`src/rtl/sram_rw_master.sv`:
```
// Request master for the RW port of a single-port SRAM macro: registered strobes,
// dout0 capture two edges after acceptance, 2-entry response FIFO, optional init sweep.
module sram_rw_master #(
    parameter int                    DATA_WIDTH = 2,
    parameter int                    ADDR_WIDTH = 4,
    parameter int                    INIT_EN    = 1,
    parameter logic [DATA_WIDTH-1:0] INIT_VALUE = '0
) (
    input  logic                  clk0,
    input  logic                  rst0,
    input  logic                  req_valid,
    output logic                  req_ready,
    input  logic                  req_we,
    input  logic [ADDR_WIDTH-1:0] req_addr,
    input  logic [DATA_WIDTH-1:0] req_wdata,
    output logic                  rsp_valid,
    input  logic                  rsp_ready,
    output logic [DATA_WIDTH-1:0] rsp_rdata,
    output logic                  init_done,
    output logic                  csb0,
    output logic                  web0,
    output logic [ADDR_WIDTH-1:0] addr0,
    output logic [DATA_WIDTH-1:0] din0,
    input  logic [DATA_WIDTH-1:0] dout0
);

    typedef enum logic {
        ST_INIT,
        ST_RUN
    } state_t;

    state_t                r_state;
    state_t                w_state_nxt;
    logic [ADDR_WIDTH:0]   r_init_cnt;
    logic [ADDR_WIDTH:0]   w_init_cnt_nxt;
    logic                  r_csb0;
    logic                  r_web0;
    logic                  w_csb0_nxt;
    logic                  w_web0_nxt;
    logic [ADDR_WIDTH-1:0] r_addr0;
    logic [ADDR_WIDTH-1:0] w_addr0_nxt;
    logic [DATA_WIDTH-1:0] r_din0;
    logic [DATA_WIDTH-1:0] w_din0_nxt;

    logic [1:0]            r_rd_pipe;
    logic [1:0]            r_credits;
    logic [DATA_WIDTH-1:0] r_fifo [2];
    logic                  r_wr_ptr;
    logic                  r_rd_ptr;
    logic [1:0]            r_count;

    logic                  w_ready;
    logic                  w_accept;
    logic                  w_rd_accept;
    logic                  w_push;
    logic                  w_pop;

    // Credits cover reads in flight plus buffered responses, so a push never finds the FIFO full.
    assign w_ready     = (r_state == ST_RUN) && (r_credits < 2'd2) && !rst0;
    assign w_accept    = req_valid && w_ready;
    assign w_rd_accept = w_accept && !req_we;
    assign w_push      = r_rd_pipe[1];
    assign w_pop       = (r_count != 2'd0) && rsp_ready;

    assign req_ready = w_ready;
    assign init_done = (r_state == ST_RUN);
    assign rsp_valid = (r_count != 2'd0);
    assign rsp_rdata = r_fifo[r_rd_ptr];
    assign csb0      = r_csb0;
    assign web0      = r_web0;
    assign addr0     = r_addr0;
    assign din0      = r_din0;

    always_comb begin
        w_state_nxt    = r_state;
        w_init_cnt_nxt = r_init_cnt;
        w_csb0_nxt     = 1'b1;
        w_web0_nxt     = 1'b1;
        w_addr0_nxt    = r_addr0;
        w_din0_nxt     = r_din0;
        case (r_state)
            ST_INIT: begin
                // The counter MSB sets once every address has been written.
                if (r_init_cnt[ADDR_WIDTH]) begin
                    w_state_nxt = ST_RUN;
                end else begin
                    w_csb0_nxt     = 1'b0;
                    w_web0_nxt     = 1'b0;
                    w_addr0_nxt    = r_init_cnt[ADDR_WIDTH-1:0];
                    w_din0_nxt     = INIT_VALUE;
                    w_init_cnt_nxt = r_init_cnt + (ADDR_WIDTH+1)'(1);
                end
            end
            ST_RUN: begin
                if (w_accept) begin
                    w_csb0_nxt  = 1'b0;
                    w_web0_nxt  = !req_we;
                    w_addr0_nxt = req_addr;
                    if (req_we) begin
                        w_din0_nxt = req_wdata;
                    end
                end
            end
            default: w_state_nxt = ST_RUN;
        endcase
    end

    always_ff @(posedge clk0) begin
        if (rst0) begin
            r_state    <= (INIT_EN != 0) ? ST_INIT : ST_RUN;
            r_init_cnt <= '0;
            r_csb0     <= 1'b1;
            r_web0     <= 1'b1;
            r_addr0    <= '0;
            r_din0     <= '0;
        end else begin
            r_state    <= w_state_nxt;
            r_init_cnt <= w_init_cnt_nxt;
            r_csb0     <= w_csb0_nxt;
            r_web0     <= w_web0_nxt;
            r_addr0    <= w_addr0_nxt;
            r_din0     <= w_din0_nxt;
        end
    end

    // Bit 0: strobes on the bus this cycle; bit 1: dout0 valid at the coming edge.
    always_ff @(posedge clk0) begin
        if (rst0) begin
            r_rd_pipe <= '0;
            r_credits <= '0;
        end else begin
            r_rd_pipe <= {r_rd_pipe[0], w_rd_accept};
            case ({w_rd_accept, w_pop})
                2'b10:   r_credits <= r_credits + 2'd1;
                2'b01:   r_credits <= r_credits - 2'd1;
                default: r_credits <= r_credits;
            endcase
        end
    end

    always_ff @(posedge clk0) begin
        if (rst0) begin
            r_fifo[0] <= '0;
            r_fifo[1] <= '0;
            r_wr_ptr  <= 1'b0;
            r_rd_ptr  <= 1'b0;
            r_count   <= '0;
        end else begin
            if (w_push) begin
                r_fifo[r_wr_ptr] <= dout0;
                r_wr_ptr         <= !r_wr_ptr;
            end
            if (w_pop) begin
                r_rd_ptr <= !r_rd_ptr;
            end
            case ({w_push, w_pop})
                2'b10:   r_count <= r_count + 2'd1;
                2'b01:   r_count <= r_count - 2'd1;
                default: r_count <= r_count;
            endcase
        end
    end

endmodule

```
`config.mk`:
```
export PLATFORM = asap7
export DESIGN_NAME = sram_rw_master
export DESIGN_NICKNAME = d
export VERILOG_FILES = /design/src/rtl/sram_rw_master.sv
export SDC_FILE = /design/constraint.sdc
export NUM_CORES = 1
export LEC_CHECK = 0
export BUFFER_PORTS_ARGS = -buffer_cell BUFx2_ASAP7_75t_R
export CAP_MARGIN = 20
export CORE_ASPECT_RATIO = 0.6
export CORE_MARGIN = 1
export CORE_UTILIZATION = 43
export CORNER = TC
export CTS_CLUSTER_DIAMETER = 10
export DETAILED_ROUTE_END_ITERATION = 7
export GPL_TIMING_DRIVEN = 0
export PLACE_DENSITY = 0.69
export SYNTH_ARGS = -nofsm -noshare
export SYNTH_HDL_FRONTEND = slang
export SYNTH_SLANG_ARGS = --single-unit
```
`constraint.sdc`:
```
# times in ps, capacitances in fF
create_clock -name clk0 -period 474 [get_ports clk0]
set_input_delay 94.8 -clock clk0 [delete_from_list [all_inputs] [get_ports clk0]]
set_output_delay 94.8 -clock clk0 [all_outputs]
set_load 10 [all_outputs]
```
# After elaboration in Yosys (flattened, before gate mapping)
# Memories as Yosys holds them, arrays and structs flattened. A register that Yosys moved wholly into a read port is not among the register bits.
# Index checks and enable logic that the tools add are counted.
dict set report word_totals {
  ff_bits 22
  latchBits 0
  mem_bits_rw 4
  rom_bits 0
  input_bits 13
  out_inout_bits 13
  word_cells 70
  mem_count 1
}
dict set report op_classes {
  n_addsub 5
  multipliers 0
  div_mod_pow 0
  magnitude_cmp 1
  eq_ne 7
  shifts 0
  n_mux 26
  bitwise 2
  n_reduce_logical 16
}
# memory depth word_bits read_ports rd_clocked_by_memory_dff write_ports line
set memory_table {}
lappend memory_table {r_fifo 2 2 1 1 2 47} ;# logic [DATA_WIDTH-1:0] r_fifo [2];
# operator count
set ops {}
lappend ops {{2-to-1 mux 1 bit} 13}
lappend ops {{one-hot mux 2 bit (2 select lines)} 3}
lappend ops {{2-to-1 mux 2 bit} 4}
lappend ops {{2-to-1 mux 4 bit} 2}
lappend ops {{one-hot mux 4 bit (2 select lines)} 1}
lappend ops {{nonzero test 2 bit} 3}
lappend ops {{adder 5 x 1 -> 5 bit (second input constant)} 1}
lappend ops {{logical AND 1 bit} 5}
lappend ops {{2-to-1 mux 5 bit} 1}
lappend ops {{adder 2 x 1 -> 2 bit (second input constant)} 2}
lappend ops {{equality test 2 x 1 -> 1 bit (second input constant)} 2}
lappend ops {{equality test 2 bit (second input constant)} 2}
lappend ops {{zero test 1 bit} 4}
lappend ops {{!= test 2 bit (second input constant)} 2}
lappend ops {{one-hot mux 1 bit (2 select lines)} 2}
lappend ops {{AND reduction 2 bit} 2}
lappend ops {{subtractor 2 x 1 -> 2 bit (second input constant)} 2}
lappend ops {{AND reduction 3 bit} 1}
lappend ops {{less-than comparator 2 bit (second input constant)} 1}
lappend ops {{!= test 2 x 1 -> 1 bit (second input constant)} 1}
lappend ops {{NOT 1 bit} 2}
lappend ops {{OR reduction 2 bit} 1}

# Longest topological paths before layout
# Gate-level depths: netlist (run 1).
dict set report logic_depth {
  depth_word 7
  depth_mapped 6
  ltp_nobuf 5
}

# Worst setup path after synthesis (run 1)
# Ideal clock, no wire load.
dict set report synth_path {
  path_type {in2reg}
  startpoint {input rst0}
  endpoint {register r_din0[0] (netlist: din0[0])}
  t_arrival_ps 271.2
  required_ps 456.2
  setup_slack_ps 185.0
  stages 6
  n_path_buf 1
  path_cell_list {BUFx6f -> INVx2 -> AND3x1 -> AND4x1 -> AND2x2 -> OA21x2}
}
dict set report synth_via {
  elab_chain_cells 5
}
# item line
set synth_lines {}
lappend synth_lines {{start, declared} 10} ;# input logic rst0,
lappend synth_lines {{zero test 1 bit} 59} ;# assign w_ready = (r_state == ST_RUN) && (r_credits < 2'd2) && !rst0;
lappend synth_lines {{logical AND 1 bit} 59}
lappend synth_lines {{via req_ready} 12} ;# output logic req_ready,
lappend synth_lines {{logical AND 1 bit} 60} ;# assign w_accept = req_valid && w_ready;
lappend synth_lines {{!= test 2 x 1 -> 1 bit (no line)} n/a}
lappend synth_lines {{AND reduction 3 bit (no line)} n/a}
lappend synth_lines {{end signal, assigned} 122} ;# r_din0 <= w_din0_nxt;
lappend synth_lines {{end, declared} 42} ;# logic [DATA_WIDTH-1:0] r_din0;
# The timed path passes the listed nets, and every way through them passes these cells.
# A chain may end at the register's enable or synchronous reset.

# Worst setup path after layout (run 1)
dict set report layout_path {
  startpoint {register r_state (netlist: init_done)}
  endpoint {output init_done}
}
# item line
set layout_rtl {}
lappend layout_rtl {{start, declared} 32} ;# state_t r_state;
lappend layout_rtl {{start signal, assigned} 110} ;# r_state <= (INIT_EN != 0) ? ST_INIT : ST_RUN;
lappend layout_rtl {{start signal, assigned} 117} ;# r_state <= w_state_nxt;
lappend layout_rtl {{end, declared} 19} ;# output logic init_done,
# No word-level cell between the ends.

==> flow_summary_export.csv, run 1 <==
group,metric,value,unit
final_layout,finish.utilization,0.519,
die,rows,18,
worst_setup_path,end_kind,"primary output",
clock_network,cts-root-buf,"BUFx2",
logic_synthesis,syn_area,17.7,sq um
clock_network,cts_tree,"done",
place,port_buffers,24,
place,place_area,20.5,sq um
place,gp_congestion,0.488,
die,core,40.2,sq um
die,die_w,10.3,microns
logic_synthesis,ys_top_cells_by_area,"DFFHQNx1 44%, NAND2x1 9.4%, AND2x2 5.9%, OA211x2 5.3%, XNOR2x2 4.5%",
logic_synthesis,yosysTopAreaCellShare,0.444,
pwr,powerDensity,5190,nW/um^2
logic_synthesis,synthAdderAreaFrac,0,
sta,setup_viol,0,
logic_synthesis,synth_comb_area_leader,"simple AND/OR/NAND/NOR gates",
sta,slew_viol_final,0,
place,dp_cells,192,
die,io_pins,26,
grt,track_usage,0.0512,
final_layout,diodes,0,
pwr,power,0.108,mW
logic_synthesis,synth-simple-area-share,0.266,
sta,fmax,3000,MHz
worst_setup_path,crit_required,379,ps
grt,grt_pass1_wl,474,microns
pwr,p_leak,20.5,nW
status,status,"completed",
final_layout,synthToLayoutAreaGrowth,17.4,%
drt,drtAntennaViolNets,0,
drt,drc,0,
clock_network,cts_buffer_depth,2,
clock_network,clk_latency,51,ps
drt,routed_wl,281,microns
logic_synthesis,yosysWarnings,1,
final_layout,final_cells,196,
grt,grt_max_degree,15,
worst_setup_path,start_kind,"register",
sta,tns,0,ps
logic_synthesis,synth_compound_area_frac,0.149,
place,dpl.hpwl,226,microns
worst_setup_path,arrival,238,ps
grt,overflow,0,
drt,vias,1130,
min_path,hold_class,"input port to register",
place,pre_cts_ws,185,ps
clock_network,clkTransAtPathRegs,44,ps
sta,slew_headroom,0.825,
die,fp.dieH,6.97,microns
logic_synthesis,synth_top_cell_by_area,"DFFHQNx1",
sta,worstMarginPinSlew,56.1,ps
sta,period_needed,333,ps
clock_network,cts.sinks,27,
drt,drt_pass1_iterations,2,
sta,rsz0062_at_grt,"no",
worst_setup_path,critPathMaxFanout,10,
grt,grt_pass1_vias,1096,
logic_synthesis,seq_area_frac_synth,0.444,
logic_synthesis,synth_area_per_cell,0.134,sq um
drt,vias_per_cell,5.77,
final_layout,layout-drive-gt1-share,0.469,
clock_network,cts_hold_buf,0,
final_layout,finalInstanceArea,20.8,sq um
drt,drt_first_iter_violations,8,
logic_synthesis,ys_types,24,
worst_setup_path,setup.worst_path.class,"register to primary output",
pwr,irDropWorstVdd,1.80,mV
job,maxCapViolations,0,
sta,skew,4.96,ps
clock_network,post-cts-setup-buffer-count,0,
drt,wire_per_inst,1.43,microns
logic_synthesis,syn_nets,145,
clock_network,cts_resized,0,
sta,post-route-period-util,0.703,
final_layout,num-nets-final,174,
logic_synthesis,ys_ff_latch,27,
sta,layout_setup_ws,141,ps
sta,holdWs,44.6,ps
die,start_util,0.442,
die,die_area,71.7,sq um
clock_network,cts_buffers,3,
clock_network,h-tree-depth,1,
logic_synthesis,synthCells,132,
logic_synthesis,synth-xor-area-share,0.0724,
sta,hold_viol,0,
## power breakdown
| part | internal [mW] | switching [mW] |
|---|---|---|
| sequential | 0.0682 | 0.00137 |
| clock | 0.00866 | 0.0192 |
| combinational | 0.00457 | 0.00602 |
## final timing paths
path | start | endpoint | slack, ps | cells after the start
setup reg to reg | init_done | r_init_cnt[3] | 239 | 5
hold reg to reg | r_rd_pipe[0] | r_rd_pipe[1] | 49 | 1
setup / recovery | init_done | init_done | 141 | 3
hold / removal | rst0 | r_init_cnt[4] | 45 | 2
## synthesized netlist by cell type
library cell   n
OR4x1          2
NAND2x2        1
AO21x1         2
XNOR2x2        5
OA211x2        8
AOI21x1        1
INVx1         15
DFFHQNx1      27
NAND2x1       19
BUFx2          4
AND4x1         3
AND2x2        12
OAI21x1        6
BUFx6f         1
AND3x1         3
NAND3x1        1
XOR2x2         3
OA21x2         6
OR2x2          4
OR5x1          2
OR3x1          2
NOR2x1         2
INVx2          2
AO21x2         1
## worst max-delay path, cell delays in order, from the launching register on
cell	delay [ps]
DFFHQNx1	73
INVx1	23
BUFx2	41
BUFx2	47
## cell usage in the layout (no fill, tap or decap)
| master | n |
|---|---|
| AND2x2 | 12 |
| AND3x1 | 3 |
| AND4x1 | 3 |
| AO21x1 | 2 |
| AO21x2 | 1 |
| AOI21x1 | 1 |
| BUFx2 | 32 |
| BUFx6f | 1 |
| DFFHQNx1 | 27 |
| INVx1 | 15 |
| INVx2 | 2 |
| NAND2x1 | 19 |
| NAND2x2 | 1 |
| NAND3x1 | 1 |
| NOR2x1 | 2 |
| OA211x2 | 8 |
| OA21x2 | 6 |
| OAI21x1 | 6 |
| OR2x2 | 4 |
| OR3x1 | 2 |
| OR4x1 | 2 |
| OR5x1 | 2 |
| XNOR2x2 | 5 |
| XOR2x2 | 3 |
## flip-flops by register name, indices dropped and copies added (netlist names), named ones only
| register | flops |
|---|---|
| r_init_cnt | 5 |
| din0 | 2 |
| r_rd_ptr | 1 |
| addr0 | 4 |
| r_credits | 2 |
| r_wr_ptr | 1 |
| web0 | 1 |
| csb0 | 1 |
| r_fifo | 4 |
| r_rd_pipe | 2 |
| init_done | 1 |
| r_count | 2 |
## per-layer routing
| layer | vias to the layer above | GRT usage | wire length, microns |
|---|---|---|---|
| M1 | 483 | - | - |
| M2 | 579 | 0.121 | 127 |
| M3 | 51 | 0.0902 | 120 |
| M4 | 17 | 0.0199 | 20 |
| M5 | 0 | 0.0216 | 12 |
| M6 | 0 | 0 | 0 |
| M7 | - | 0 | 0 |
## layout make-up
type	count	area, sq um
buffer	5	0.437
tap	36	1.05
multi-input combinational	83	8.65
timing repair buffer	24	1.75
inverter	17	0.773
clock buffer	4	0.292
sequential	27	7.87
fill	212	19.3
## cells by family after synthesis
family,after synthesis
DFF,27
xor gates and xnor gates,8
buffers and inverters,22
AOI/OAI and AO/OA,24
and+or+nand+nor,51
No activity file was read; power rests on OpenSTA's default activity.
==> inputs of run 2 (changes only) <==
- ABC_AREA: default -> 1
- PLACE_DENSITY: 0.69 -> 0.68
- clock period: 474 -> 330 ps (I/O delays scaled with it)
==> run 2 against run 1 <==
Global-route usage up 0.24 points. Sequential power is 42% higher. Via count is 11% higher. Combinational power rose by 87%. Largest cell class unchanged. Highest routed layer unchanged.
==> flow_summary_export.csv, run 2 <==
group,metric,value,unit
drt,wire_per_inst,1.45,microns
logic_synthesis,synth_top_cell_by_area,"DFFHQNx1",
final_layout,diodes,0,
die,core,44.6,sq um
logic_synthesis,async_reset_ff_frac,0,
worst_setup_path,setup.worst_path.class,"register to primary output",
logic_synthesis,synthCells,150,
final_layout,largest-register,"r_init_cnt",
logic_synthesis,seq_area_frac_synth,0.397,
die,die_area,78.1,sq um
pwr,powerDensity,6940,nW/um^2
status,status,"completed",
logic_synthesis,synth_most_common_cell,"INVx1",
worst_setup_path,max_stage_delay,57,ps
drt,drc,0,
clock_network,h-tree-depth,1,
drt,drt_pass1_iterations,2,
die,die_w,10.8,microns
logic_synthesis,synth-main-ff-cell,"DFFHQNx1",
job,maxCapViolations,0,
die,rows,19,
worst_setup_path,critPathBufInv,4,
logic_synthesis,yosysWarnings,1,
sta,slew_viol_final,0,
worst_setup_path,critPathMaxFanout,10,
logic_synthesis,ys_types,23,
logic_synthesis,syn_area,19.8,sq um
grt,track_usage,0.0535,
final_layout,synthToLayoutAreaGrowth,15.9,%
worst_setup_path,r2r_cells,6,
grt,grt_max_degree,15,
grt,grt_pass1_vias,1225,
clock_network,cts_buffers,3,
sta,post-route-period-util,0.914,
sta,hold_viol,0,
drt,vias_per_cell,5.82,
clock_network,post-cts-setup-buffer-count,0,
sta,tns,0,ps
clock_network,cts_resized,0,
grt,grt_pass1_wl,523,microns
worst_setup_path,critPathSlowestCell,"DFFHQNx1",
final_layout,num-nets-final,192,
final_layout,layout-drive-gt1-share,0.315,
clock_network,clkTransAtPathRegs,45,ps
final_layout,largest_reg_flops,5,
pwr,p_leak,21.6,nW
worst_setup_path,crit_required,264,ps
sta,slew_headroom,0.811,
drt,dr_wl_m3,130,microns
final_layout,fill_cells,237,
drt,wl_m4,29,microns
worst_setup_path,critical_path_depth,4,
drt,routed_wl,314,microns
worst_setup_path,cp_top_family,"buffers and inverters",
logic_synthesis,syn_nets,163,
place,dpl.hpwl,254,microns
drt,drtAntennaViolNets,0,
die,start_util,0.444,
sta,fmax,3320,MHz
die,io_pins,26,
drt,top_layer,"M5",
pwr,irDropWorstVdd,2.31,mV
worst_setup_path,path_cells,"BUFx3 > INVx1 > BUFx3 > BUFx2",
place,port_buffers,24,
worst_setup_path,start_kind,"register",
min_path,hold_class,"input port to register",
min_path,hold_depth,3,
worst_setup_path,end_kind,"primary output",
drt,vias,1257,
die,fp.dieH,7.26,microns
grt,overflow,0,
place,gp_congestion,0.531,
sta,period_needed,302,ps
clock_network,cts-root-buf,"BUFx2",
logic_synthesis,ys_ff_latch,27,
final_layout,finish.utilization,0.515,
drt,drt_first_iter_violations,31,
drt,m2_length,137,microns
logic_synthesis,yosysTopAreaCellShare,0.397,
sta,setup_viol,0,
sta,skew,5.41,ps
clock_network,cts_buffer_depth,2,
clock_network,cts_hold_buf,0,
worst_setup_path,cp_common_cell,"BUFx3",
worst_setup_path,ff2ff_setup_slack,103,ps
logic_synthesis,synth_commonest_cells,"28 x INVx1, 27 x DFFHQNx1, 13 x AOI21x1, 13 x NAND2x1, 13 x NOR2x1",
logic_synthesis,synth_area_per_cell,0.132,sq um
clock_network,clk_latency,52,ps
clock_network,cts_tree,"done",
sta,worstMarginPinSlew,60.4,ps
final_layout,final_cell_mix,"28 x INVx1, 28 x BUFx2, 27 x DFFHQNx1",
logic_synthesis,ys_top_cells_by_area,"DFFHQNx1 40%, AOI21x1 7.7%, INVx1 6.2%, OA21x2 6.2%, NAND2x1 5.7%",
sta,rsz0062_at_grt,"no",
clock_network,cts.sinks,27,
worst_setup_path,arrival,236,ps
-- run 2: kinds of logic (layout without fill, tap and decap cells) --
kind of cell / after synthesis / after routing / share of synthesized area
flip-flops: 27 / 27 / 0.397
AO/OA/AOI/OAI: 39 / 39 / 0.211
buffers and inverters: 34 / 62 / 0.123
XOR/XNOR: 3 / 3 / 0.0243
AND/OR/NAND/NOR: 47 / 47 / 0.244
-- run 2: metal layers --
layer / global-route usage / vias up
M3: 0.0980 / 62
M4: 0.0286 / 15
M6: 0 / 0
M1: - / 535
M7: 0 / -
M5: 0.0207 / 0
M2: 0.117 / 645
-- run 2: layout make-up --
cell class / instances / area [sq um] / area share
plain buffers: 5 / 1.02 / 0.0444
clock buffers: 4 / 0.292 / 0.0127
inverters: 29 / 1.41 / 0.0616
multi-input cells: 89 / 9.51 / 0.414
flip-flops and latches: 27 / 7.87 / 0.343
well taps: 38 / 1.11 / 0.0483
repair buffers: 24 / 1.75 / 0.0762
-- run 2: where the power goes --
part           leakage [nW]  total [mW]  internal, mW  switching, mW
Sequential             5.96      0.0986        0.0975        0.00114
Clock                 0.273      0.0409        0.0124         0.0284
Combinational          15.4      0.0198       0.00806         0.0117
Total                  21.6       0.159         0.118         0.0412
-- run 2: through the flow --
step	setup WS, ps	hold slack (ps)	instance area (sq um)	total power, mW	std cells
finish	28.5	29.9	23.0	0.159	216
global route	17.1	27.2	23.0	0.164	216
CTS	28.1	28.7	23.0	0.160	216
detailed placement	86.1	49.0	22.7	0.123	212
global placement	89.6	48.3	22.7	0.123	212
floorplan	66.6	48.1	19.8	0.118	150
-- run 2: path summary, 6_finish.rpt --
kind | end | startpoint
worst min register to register | r_rd_pipe[1] | r_rd_pipe[0]
worst max-delay path | init_done | init_done
worst min-delay path | csb0 | rst0
worst max register to register | addr0[0] | r_credits[1]
-- run 2: tightest hold or removal path: cells and delay by family --
family	cells	cell delay [ps]
buffers and inverters	2	26
and+or+nand+nor	1	9
